==> config.mk <==
export PLATFORM = ihp-sg13g2
export DESIGN_NAME = vsim_send_arbiter
export DESIGN_NICKNAME = d
export VERILOG_FILES = /design/src/rtl/vsim_send_arbiter.sv
export SDC_FILE = /design/constraint.sdc
export NUM_CORES = 1
export LEC_CHECK = 0
export BUFFER_PORTS_ARGS = -buffer_cell sg13g2_buf_2
export CAP_MARGIN = 10
export CORE_UTILIZATION = 40
export CTS_CLUSTER_SIZE = 4
export DETAILED_ROUTE_END_ITERATION = 10
export GPL_TIMING_DRIVEN = 0
export PLACE_DENSITY = 0.73
export SLEW_MARGIN = 10
export SYNTH_ARGS = -nofsm -noshare
export SYNTH_HDL_FRONTEND = slang
export SYNTH_SLANG_ARGS = --single-unit
export TNS_END_PERCENT = 30
==> constraint.sdc <==
create_clock -name CLK -period 1.5 [get_ports CLK]
set_input_delay 0.075 -clock CLK [delete_from_list [all_inputs] [get_ports CLK]]
set_output_delay 0.075 -clock CLK [all_outputs]
set_load 0.005 [all_outputs]
==> src/rtl/vsim_send_arbiter.sv <==
// Four-requester round-robin arbiter that locks a grant for a whole message and
// feeds a one-entry output buffer toward the VsimSend port.
module vsim_send_arbiter #(
  parameter int WIDTH    = 32,
  parameter int MAXBEATS = 16
) (
  input  logic               CLK,
  input  logic               nRST,
  input  logic [3:0]         req_pend,
  input  logic [3:0]         req_enq__ENA,
  input  logic [4*WIDTH-1:0] req_enq_v,
  input  logic [3:0]         req_enq_last,
  output logic [3:0]         req_enq__RDY,
  output logic               send_enq__ENA,
  output logic [WIDTH-1:0]   send_enq_v,
  output logic               send_enq_last,
  input  logic               send_enq__RDY,
  output logic               busy,
  output logic [1:0]         owner,
  output logic [7:0]         trunc_count
);

  localparam int CW = $clog2(MAXBEATS) + 1;

  typedef enum logic {IDLE = 1'b0, LOCKED = 1'b1} state_t;

  state_t           state_q, state_d;
  logic [1:0]       rr_ptr_q, rr_ptr_d;
  logic [1:0]       owner_q, owner_d;
  logic [CW-1:0]    beat_cnt_q, beat_cnt_d;
  logic             full_q, full_d;
  logic [WIDTH-1:0] data_q, data_d;
  logic             last_q, last_d;
  logic [7:0]       trunc_q, trunc_d;

  logic [WIDTH-1:0] beat_v [4];
  logic             pick_found;
  logic [1:0]       pick_idx;
  logic [1:0]       cand;
  logic             lock_rdy;
  logic             accept;
  logic             owner_last;
  logic             forced;

  for (genvar gi = 0; gi < 4; gi++) begin : g_req
    assign beat_v[gi]       = req_enq_v[gi*WIDTH +: WIDTH];
    assign req_enq__RDY[gi] = (state_q == LOCKED) && (owner_q == 2'(gi)) && lock_rdy;
  end

  // Scan from the farthest offset down so the nearest pending requester wins.
  always_comb begin
    pick_found = 1'b0;
    pick_idx   = rr_ptr_q;
    cand       = rr_ptr_q;
    for (int k = 3; k >= 0; k--) begin
      cand = rr_ptr_q + 2'(k);
      if (req_pend[cand]) begin
        pick_found = 1'b1;
        pick_idx   = cand;
      end
    end
  end

  assign lock_rdy   = !full_q || send_enq__RDY;
  assign accept     = (state_q == LOCKED) && req_enq__ENA[owner_q] && lock_rdy;
  assign owner_last = req_enq_last[owner_q];
  assign forced     = !owner_last && (beat_cnt_q == CW'(MAXBEATS - 1));

  always_comb begin
    state_d    = state_q;
    rr_ptr_d   = rr_ptr_q;
    owner_d    = owner_q;
    beat_cnt_d = beat_cnt_q;
    full_d     = full_q;
    data_d     = data_q;
    last_d     = last_q;
    trunc_d    = trunc_q;

    if (full_q && send_enq__RDY) begin
      full_d = 1'b0;
    end

    case (state_q)
      IDLE: begin
        if (pick_found) begin
          owner_d    = pick_idx;
          beat_cnt_d = '0;
          state_d    = LOCKED;
        end
      end
      LOCKED: begin
        if (accept) begin
          data_d     = beat_v[owner_q];
          last_d     = owner_last || forced;
          full_d     = 1'b1;
          beat_cnt_d = beat_cnt_q + CW'(1);
          if (owner_last || forced) begin
            state_d  = IDLE;
            rr_ptr_d = owner_q + 2'd1;
          end
          if (forced && (trunc_q != 8'hFF)) begin
            trunc_d = trunc_q + 8'd1;
          end
        end
      end
      default: state_d = IDLE;
    endcase
  end

  always_ff @(posedge CLK or negedge nRST) begin
    if (!nRST) begin
      state_q    <= IDLE;
      rr_ptr_q   <= '0;
      owner_q    <= '0;
      beat_cnt_q <= '0;
      full_q     <= 1'b0;
      data_q     <= '0;
      last_q     <= 1'b0;
      trunc_q    <= '0;
    end else begin
      state_q    <= state_d;
      rr_ptr_q   <= rr_ptr_d;
      owner_q    <= owner_d;
      beat_cnt_q <= beat_cnt_d;
      full_q     <= full_d;
      data_q     <= data_d;
      last_q     <= last_d;
      trunc_q    <= trunc_d;
    end
  end

  assign send_enq__ENA = full_q;
  assign send_enq_v    = data_q;
  assign send_enq_last = last_q;
  assign busy          = (state_q == LOCKED);
  assign owner         = owner_q;
  assign trunc_count   = trunc_q;

endmodule

==> results of run 1 <==
critical path, stage by stage, from the launching register on:
cell and delay (ps):
dfrbpq_1 210, buf_8 90, mux4_1 220, nand3_1 50, buf_2 150, buf_1 130, buf_1 220, mux2_1 210
cell type report:
class / instances / area, um2
timing repair buffer: 214 / 1958
multi-input combinational: 144 / 2691
clock inverter: 4 / 21.77
sequential: 52 / 2549
buffer: 14 / 132.5
clock buffer: 9 / 130.6
fill: 701 / 5608
inverter: 5 / 27.22
worst max path at each step:
stage                                      end  slack (ps)  cells past startpoint
floorplan           trunc_count[3]$_DFFE_PN0P_         230                      7
global placement    trunc_count[3]$_DFFE_PN0P_          80                      7
detailed placement  send_enq_v[19]$_DFFE_PN0P_        -330                      6
CTS                            req_enq__RDY[2]          20                      7
global route        send_enq_v[27]$_DFFE_PN0P_           6                      7
finish              send_enq_v[27]$_DFFE_PN0P_         100                      7
Yosys cell counts (2+ instances only):
cell	number	area share, %
nand4_1	2	0.40
mux4_1	34	24
o21ai_1	9	1.5
buf_2	4	0.67
nand2_1	5	0.67
buf_1	9	1.2
nor2b_1	3	0.51
nand2b_1	6	1.0
xor2_1	2	0.54
or2_1	2	0.34
nand3_1	6	1.0
and2_1	3	0.51
a21o_1	3	0.71
xnor2_1	7	1.9
mux2_1	35	12
dfrbpq_1	52	47
and4_1	2	0.54
inv_1	5	0.51
nor4_1	2	0.40
nor2_1	12	1.6
a21oi_1	4	0.67
nor3_1	4	0.67
metrics by stage:
step | hold WS, ps | setup slack (ps) | cells
2_1_floorplan | 172.0 | 229.6 | 215
3_3_place_gp | 280.0 | 84.25 | 406
3_5_place_dp | 287.6 | -329.1 | 427
4_1_cts | 99.48 | 15.81 | 440
5_1_grt | 94.71 | 5.642 | 442
6_report | 109.5 | 102.0 | 442
power groups by stage:
stage | combinational [mW] | clock [mW] | sequential, mW
floorplan | 2.03 | 0 | 2.88
global placement | 2.88 | 0 | 2.90
detailed placement | 3.01 | 0 | 2.91
CTS | 3.03 | 0.541 | 2.89
global route | 3.27 | 0.598 | 2.94
finish | 3.06 | 0.529 | 2.88
routing by layer:
metal	routed length [um]	vias to the layer above
Metal1	-	1355
Metal2	7790	1128
Metal3	6414	16
Metal4	57	0
Metal5	0	-
timing repair:
| item | in CTS | in global routing |
|---|---|---|
| setup buffers | 0 | 2 |
| gates cloned | 0 | 0 |
| gates resized for setup | 10 | 10 |
| pin swaps | 0 | 1 |
| endpoints found under the setup margin | 27 | 17 |
cells by family (layout without fill, tap and decap cells):
family,Yosys count,count (layout),synth area share [%]
muxes,69,69,35.89
DFF,52,52,47.35
and+or+nand+nor,49,49,8.331
buffers and inverters,19,246,2.833
AOI/OAI and AO/OA,17,17,3.170
xor gates and xnor gates,9,9,2.428
flip-flops by register name (all words and copies together), names as in the netlist:
register and count:
owner 2, busy 1, trunc_count 8, send_enq_v 32
send_enq__ENA 1, beat_cnt_q 5, send_enq_last 1, rr_ptr_q 2
==> impl_metrics.yaml, run 1 <==
timing:
  finalSetupTns_ps: 0
  rsz0062_at_grt: "no"
  drv_fanout: 0
  fin_skew_ps: 5.684
  relSlewSlack_pct: 89.46
  tightestPinTransition_ps: 264.2
  maxSlewViolCount: 0
  clock.fmax_mhz: 715.3
  fin_crit_sh_pct: 93.20
  hold_viol: 0
  finalSetupViolCount: 0
  period_minus_slack_ps: 1398
power:
  pwr-share-clk_pct: 8.2
  power_density_nw_per_um2: 861.5
  leakage_nw: 402.6
  switching_share_pct: 24.92
  power_mw: 6.470
  intPower_mw: 4.857
  p_seq_share_pct: 44.6
  p_switching_mw: 1.612
  p_comb_share_pct: 47.3
  peakVddDrop_v: 0.01807
cells_and_area:
  antenna_cells: 0
  final_cell_mix: "buf_2, dfrbpq_1, mux2_1, mux4_1, buf_1"
  drive_gt1_share_pct: 49.77
  area_growth_pct: 39.60
  mostFrequentLayoutCell: "buf_2"
  fin_area_um2: 7510
  nets: 583
  final_core_util_pct: 57.25
worst_hold_path:
  hold_depth: 3
  hold_start: "send_enq__RDY"
  min_path_type: "input pin to flop"
  holdPathEnd: "send_enq__ENA$_DFF_PN0_"
floorplanning:
  die_h_um: 151.0
  tap_cells: 0
  dieArea_um2: 22790
  die_width_um: 151.0
  pin_count: 192
  rows: 30
  start_util_pct: 41.01
  coreArea_um2: 13120
global_routing:
  gr-usage-metal2_pct: 20.75
  grt_pass1_wl_um: 20790
  busiest_layer: "Metal2"
  grt_pass1_vias: 2856
  grt_overflow: 0
  grtUsagemetal4_pct: 0
  antenna_found_initial: 0
  grtUsageTotal_pct: 8.403
  use_metal3_pct: 13.63
  grt_max_degree: 9
clock_network:
  cts_hold_buf: 0
  cts_sinks: 52
  cts_buffers: 9
  clk_latency_ps: 230
  clock-root-buffer: "buf_4"
  cts_tree: "done"
  clkSlewWorstSetupHoldPaths_ps: 50
  clock_path_buffers: 2
  htree_levels: 3
setup_path:
  crit_path_max_fanout: 8
  critPathLaunch: "owner[0]$_DFFE_PN0P_"
  r2r_slack_ps: 100
  cp-start-kind: "flop"
  cp.arrival_ps: 1510
  worstSetupPathType: "flop to flop"
  cp.required_ps: 1620
  r2r_cells: 7
  worstReg2RegStart: "owner[0]$_DFFE_PN0P_"
  r2r-end: "send_enq_v[27]$_DFFE_PN0P_"
  cp-end-kind: "flop"
routing:
  via_count: 2499
  drtIter0Drc: 108
  wirelength_um: 14260
  post_drt_via_cell_ratio: 5.654
  wl_per_cell_um: 32.27
  postRouteAntennaNets: 0
  first_pass_iters: 4
  drc: 0
placed_design:
  place_congestion: 0.6322
  port_buffers: 191
  dp_hpwl_um: 12060
  placed_area_um2: 7265
synthesis:
  synthFlopType: "dfrbpq_1"
  syn_area_um2: 5380
  syn-mean-instance-area_um2: 25.02
  synth_cells: 215
  yosysWarningCount: 1
  synth.ff_latch_count: 52
  syn_nets: 358
  yosysSeqAreaShare_pct: 47.35
  ys_types: 26
status:
  status: "complete, no violations"
flow_run:
  drv_cap: 0
Power figures use the tool's default switching activity.
==> inputs of run 2 (changes only) <==
--- a/config.mk
+++ b/config.mk
@@ -7,11 +7,11 @@
 export LEC_CHECK = 0
 export BUFFER_PORTS_ARGS = -buffer_cell sg13g2_buf_2
 export CAP_MARGIN = 10
-export CORE_UTILIZATION = 40
+export CORE_UTILIZATION = 50
 export CTS_CLUSTER_SIZE = 4
 export DETAILED_ROUTE_END_ITERATION = 10
 export GPL_TIMING_DRIVEN = 0
-export PLACE_DENSITY = 0.73
+export PLACE_DENSITY = 0.88
 export SLEW_MARGIN = 10
 export SYNTH_ARGS = -nofsm -noshare
 export SYNTH_HDL_FRONTEND = slang
==> constraint.sdc (replaced) <==
create_clock -name CLK -period 1.63 [get_ports CLK]
set_input_delay 0.0815 -clock CLK [delete_from_list [all_inputs] [get_ports CLK]]
set_output_delay 0.0815 -clock CLK [all_outputs]
set_load 0.005 [all_outputs]
==> impl_metrics.yaml, run 2 (same netlist as run 1, synthesis figures left out) <==
global_routing:
  grt_max_degree: 9
  grt_pass1_wl_um: 21480
  antenna_found_initial: 0
  grt_pass1_vias: 2834
  grtUsageTotal_pct: 10.17
  grt_overflow: 0
floorplanning:
  start_util_pct: 51.08
  dieArea_um2: 19240
  pin_count: 192
  die_h_um: 138.7
  rows: 27
  die_width_um: 138.7
  tap_cells: 0
  coreArea_um2: 10530
cells_and_area:
  largest_reg_flops: 32
  antenna_cells: 0
  final_cells: 440
  final_cell_mix: "buf_2, dfrbpq_1, mux2_1, mux4_1, buf_1"
  fin_area_um2: 7454
  final_core_util_pct: 70.77
  nets: 581
  nFillCells: 484
  drive_gt1_share_pct: 48.18
  mostFrequentLayoutCell: "buf_2"
  area_growth_pct: 38.55
clock_network:
  clock_path_buffers: 2
  htree_levels: 3
  clkSlewWorstSetupHoldPaths_ps: 50
  post-cts-setup-buffers: 0
  cts_tree: "done"
  cts_buffers: 9
  clk_latency_ps: 220
  clock-root-buffer: "buf_4"
  cts_sinks: 52
routing:
  metal3_length_um: 6328
  wl_per_cell_um: 32.68
  drc: 0
  via_count: 2515
  drtIter0Drc: 160
  postRouteAntennaNets: 0
  first_pass_iters: 4
  post_drt_via_cell_ratio: 5.716
  wl_metal2_um: 7823
  wirelength_um: 14380
  wl_metal4_um: 229
power:
  p_seq_share_pct: 45.0
  p_switching_mw: 1.470
  p_comb_share_pct: 47.0
  intPower_mw: 4.435
  peakVddDrop_v: 0.01335
  leakage_nw: 247.5
  switching_share_pct: 24.90
  power_density_nw_per_um2: 792.3
  pwr-share-clk_pct: 8.1
setup_path:
  cp-start-kind: "flop"
  crit_path_max_fanout: 8
  cp_slowest_stage_delay_ps: 260
  worstPathCellList: "buf_2, buf_4, buf_1, buf_4, inv_1, nor3_1, buf_2"
  cp-end-kind: "output pin"
  worstSetupPathType: "flop to output pin"
  cp.required_ps: 1550
  cp.arrival_ps: 1390
  cp_slowest_cell: "dfrbpq_1"
placed_design:
  dp_hpwl_um: 12390
  placed_area_um2: 7265
  dp_cells: 427
  port_buffers: 191
  place_congestion: 0.6304
timing:
  maxSlewViolCount: 0
  rsz0062_at_grt: "no"
  clock.fmax_mhz: 677.9
  relSlewSlack_pct: 87.31
  fin_skew_ps: 4.162
  finalSetupViolCount: 0
  tightestPinTransition_ps: 318.3
  fin_crit_sh_pct: 90.50
  period_minus_slack_ps: 1475
  drv_fanout: 0
  hold_viol: 0
flow_run:
  drv_cap: 0
status:
  status: "complete, no violations"
worst_hold_path:
  min_path_type: "input pin to flop"
## run 2: layer usage
metal,up-vias,GRT usage (%),share of wire (%)
Metal1,1351,-,-
Metal2,1117,25.64,54
Metal3,47,16.19,44
Metal4,0,0,1.6
Metal5,-,0,0
## run 2: final timing paths
kind	start	cells past startpoint	slack, ps	end
worst max register to register	owner[1]$_DFFE_PN0P_	6	170	send_enq_v[7]$_DFFE_PN0P_
min in group asynchronous	nRST	2	220	send_enq_v[8]$_DFFE_PN0P_
worst max-delay path	owner[1]$_DFFE_PN0P_	7	150	req_enq__RDY[2]
worst min-delay path	send_enq__RDY	3	120	send_enq__ENA$_DFF_PN0_
max in group asynchronous	nRST	4	860	trunc_count[2]$_DFFE_PN0P_
worst min register to register	trunc_count[3]$_DFFE_PN0P_	1	290	trunc_count[3]$_DFFE_PN0P_
## run 2: stage by stage
| stage | total power [mW] | setup TNS [ps] | hold slack [ps] | worst slack, ps |
|---|---|---|---|---|
| 6_report | 5.905 | 0 | 122.9 | 154.9 |
| 5_1_grt | 6.203 | 0 | 116.6 | 12.01 |
| 4_1_cts | 5.920 | 0 | 115.9 | 27.15 |
| 3_5_place_dp | 5.443 | -2960 | 284.8 | -189.0 |
| 3_3_place_gp | 5.274 | 0 | 279.8 | 248.2 |
| 2_1_floorplan | 4.515 | 0 | 178.5 | 359.6 |
## run 2: final cells by class
type | count | area [um2] | area share (%)
multi-input cells | 144 | 2680 | 35.95
flip-flops and latches | 52 | 2547 | 34.18
repair buffers | 212 | 1921 | 25.78
clock buffers | 9 | 130.6 | 1.753
plain buffers | 14 | 125.2 | 1.680
inverters | 5 | 27.22 | 0.3651
clock inverters | 4 | 21.77 | 0.2921
## run 2: timing repair
action	CTS	global route
setup endpoints to repair	24	3
hold buffers	0	0
gates resized for setup	6	4
pin swaps	0	0
## run 2: critical path, delay by kind of cell, from the launching register on
kind | cells | cell delay, ps
AND/OR/NAND/NOR | 1 | 120
buffers and inverters | 6 | 800
flip-flops | 1 | 260
## run 2: power groups by stage
stage | registers [mW] | logic, mW | clock network, mW
finish | 2.65 | 2.77 | 0.477
global route | 2.71 | 2.96 | 0.539
detailed placement | 2.68 | 2.76 | 0
global placement | 2.67 | 2.60 | 0
floorplan | 2.65 | 1.86 | 0
CTS | 2.67 | 2.76 | 0.494
==> inputs of run 3 (changes only) <==
--- a/config.mk
+++ b/config.mk
@@ -7,6 +7,7 @@
 export LEC_CHECK = 0
 export BUFFER_PORTS_ARGS = -buffer_cell sg13g2_buf_2
 export CAP_MARGIN = 10
+export CORE_ASPECT_RATIO = 2
 export CORE_UTILIZATION = 50
 export CTS_CLUSTER_SIZE = 4
 export DETAILED_ROUTE_END_ITERATION = 10
==> impl_metrics.yaml, run 3 (same netlist as run 1, synthesis figures left out) <==
clock_network:
  clkSlewWorstSetupHoldPaths_ps: 30
  clock_path_buffers: 2
  cts_tree: "done"
  clock-root-buffer: "buf_8"
  htree_levels: 3
  cts_sinks: 52
  clk_latency_ps: 180
  cts_buffers: 9
cells_and_area:
  antenna_cells: 0
  drive_gt1_share_pct: 48.18
  mostFrequentLayoutCell: "buf_2"
  area_growth_pct: 39.60
  largest_reg_flops: 32
  nFillCells: 473
  nets: 581
  seq_area_um2: 2547
  final_cell_mix: "buf_2, dfrbpq_1, mux2_1, mux4_1, buf_1"
  multi_input_area_um2: 2680
setup_path:
  r2r_slack_ps: 100
  crit_path_max_fanout: 8
  cp-end-kind: "flop"
  cp.required_ps: 1690
  cp-start-kind: "flop"
  worstSetupPathType: "flop to flop"
  cp.arrival_ps: 1590
placed_design:
  place_congestion: 0.6061
  dp_slack_ps: -234.3
  dp_hpwl_um: 13150
  port_buffers: 191
global_routing:
  grt_max_degree: 9
  grtUsageTotal_pct: 10.66
  antenna_found_initial: 0
  grt_pass1_wl_um: 21950
  grt_pass1_vias: 2709
  grt_overflow: 0
routing:
  via_count: 2640
  drtIter0Drc: 184
  drc: 0
  postRouteAntennaNets: 0
  first_pass_iters: 4
  wl_per_cell_um: 34.13
  wirelength_um: 15020
  post_drt_via_cell_ratio: 6.000
timing:
  hold_ws_ps: 158.7
  layout_setup_ws_ps: 98.27
  hold_viol: 0
  fin_crit_sh_pct: 93.97
  clock.fmax_mhz: 652.9
  finalSetupViolCount: 0
  relSlewSlack_pct: 86.56
  rsz0062_at_grt: "no"
  finalSetupTns_ps: 0
  tightestPinTransition_ps: 336.9
  period_minus_slack_ps: 1532
  drv_fanout: 0
  maxSlewViolCount: 0
  fin_skew_ps: 2.893
floorplanning:
  tap_cells: 0
  pin_count: 192
  rows: 38
  start_util_pct: 51.33
  dieArea_um2: 19690
  die_h_um: 181.7
  die_width_um: 108.3
  coreArea_um2: 10480
power:
  p_switching_mw: 1.518
  intPower_mw: 4.621
  p_seq_share_pct: 43.5
  leakage_nw: 244.8
  power_density_nw_per_um2: 817.5
  peakVddDrop_v: 0.007736
  switching_share_pct: 24.73
  power_mw: 6.139
  pwr-share-clk_pct: 11.7
  p_comb_share_pct: 44.8
flow_run:
  drv_cap: 0
status:
  status: "complete, no violations"
worst_hold_path:
  min_path_type: "input pin to flop"
==> run 3: changes by cell type in the layout (fill, tap and decap cells not counted) <==
cell / previous run / this run
buf_2: 198 / 201
buf_8: 2 / 10
buf_4: 11 / 0
==> run 3: final timing paths <==
check,from,end,cells after the start
max reg2reg,owner[1]$_DFFE_PN0P_,send_enq_v[12]$_DFFE_PN0P_,6
max in group asynchronous,nRST,send_enq_v[19]$_DFFE_PN0P_,4
min reg2reg,trunc_count[3]$_DFFE_PN0P_,trunc_count[3]$_DFFE_PN0P_,1
min,send_enq__RDY,send_enq__ENA$_DFF_PN0_,3
min in group asynchronous,nRST,send_enq__ENA$_DFF_PN0_,2
max,owner[1]$_DFFE_PN0P_,send_enq_v[12]$_DFFE_PN0P_,6
==> run 3: worst max-delay path, cell delays in order (launching register included) <==
cell and delay [ps]:
dfrbpq_1 260, buf_2 170, buf_2 200, buf_2 160, buf_2 220, mux4_1 290
mux2_1 110
==> run 3: metrics by stage <==
| stage | std cells | instance area (um2) | util (%) |
|---|---|---|---|
| final | 440 | 7510 | 71.66 |
| after global routing | 440 | 7510 | 71.66 |
| after CTS | 440 | 7508 | 71.64 |
| after floorplan | 215 | 5380 | - |
| after global placement | 406 | 7112 | 67.87 |
| after detailed placement | 427 | 7265 | 69.32 |
==> run 3: layer usage <==
layer | GRT usage [%] | vias to the layer above | routed length, um
Metal3 | 11.59 | 74 | 4710
Metal2 | 34.06 | 1211 | 9847
Metal4 | 0.2193 | 0 | 457
Metal5 | 0 | - | 0
Metal1 | - | 1355 | -
==> run 3: area by class of cell <==
type / instances / area share [%]
inverters: 5 / 0.3624
flip-flops and latches: 52 / 33.92
multi-input cells: 144 / 35.68
plain buffers: 14 / 1.667
repair buffers: 212 / 25.25
clock buffers: 9 / 2.827
clock inverters: 4 / 0.2899
==> run 3: power by group through the flow <==
stage,clock [mW],combinational [mW],sequential (mW)
floorplan,0,1.86,2.65
global placement,0,2.60,2.67
detailed placement,0,2.76,2.69
CTS,0.730,2.76,2.68
global route,0.781,2.93,2.72
finish,0.721,2.75,2.67
==> run 3: timing repair <==
item | CTS | global route
resized for setup | 5 | 1
endpoints found under the setup margin | 24 | 2
pin swaps | 0 | 0
hold buffers | 0 | 0
setup buffers | 0 | 0
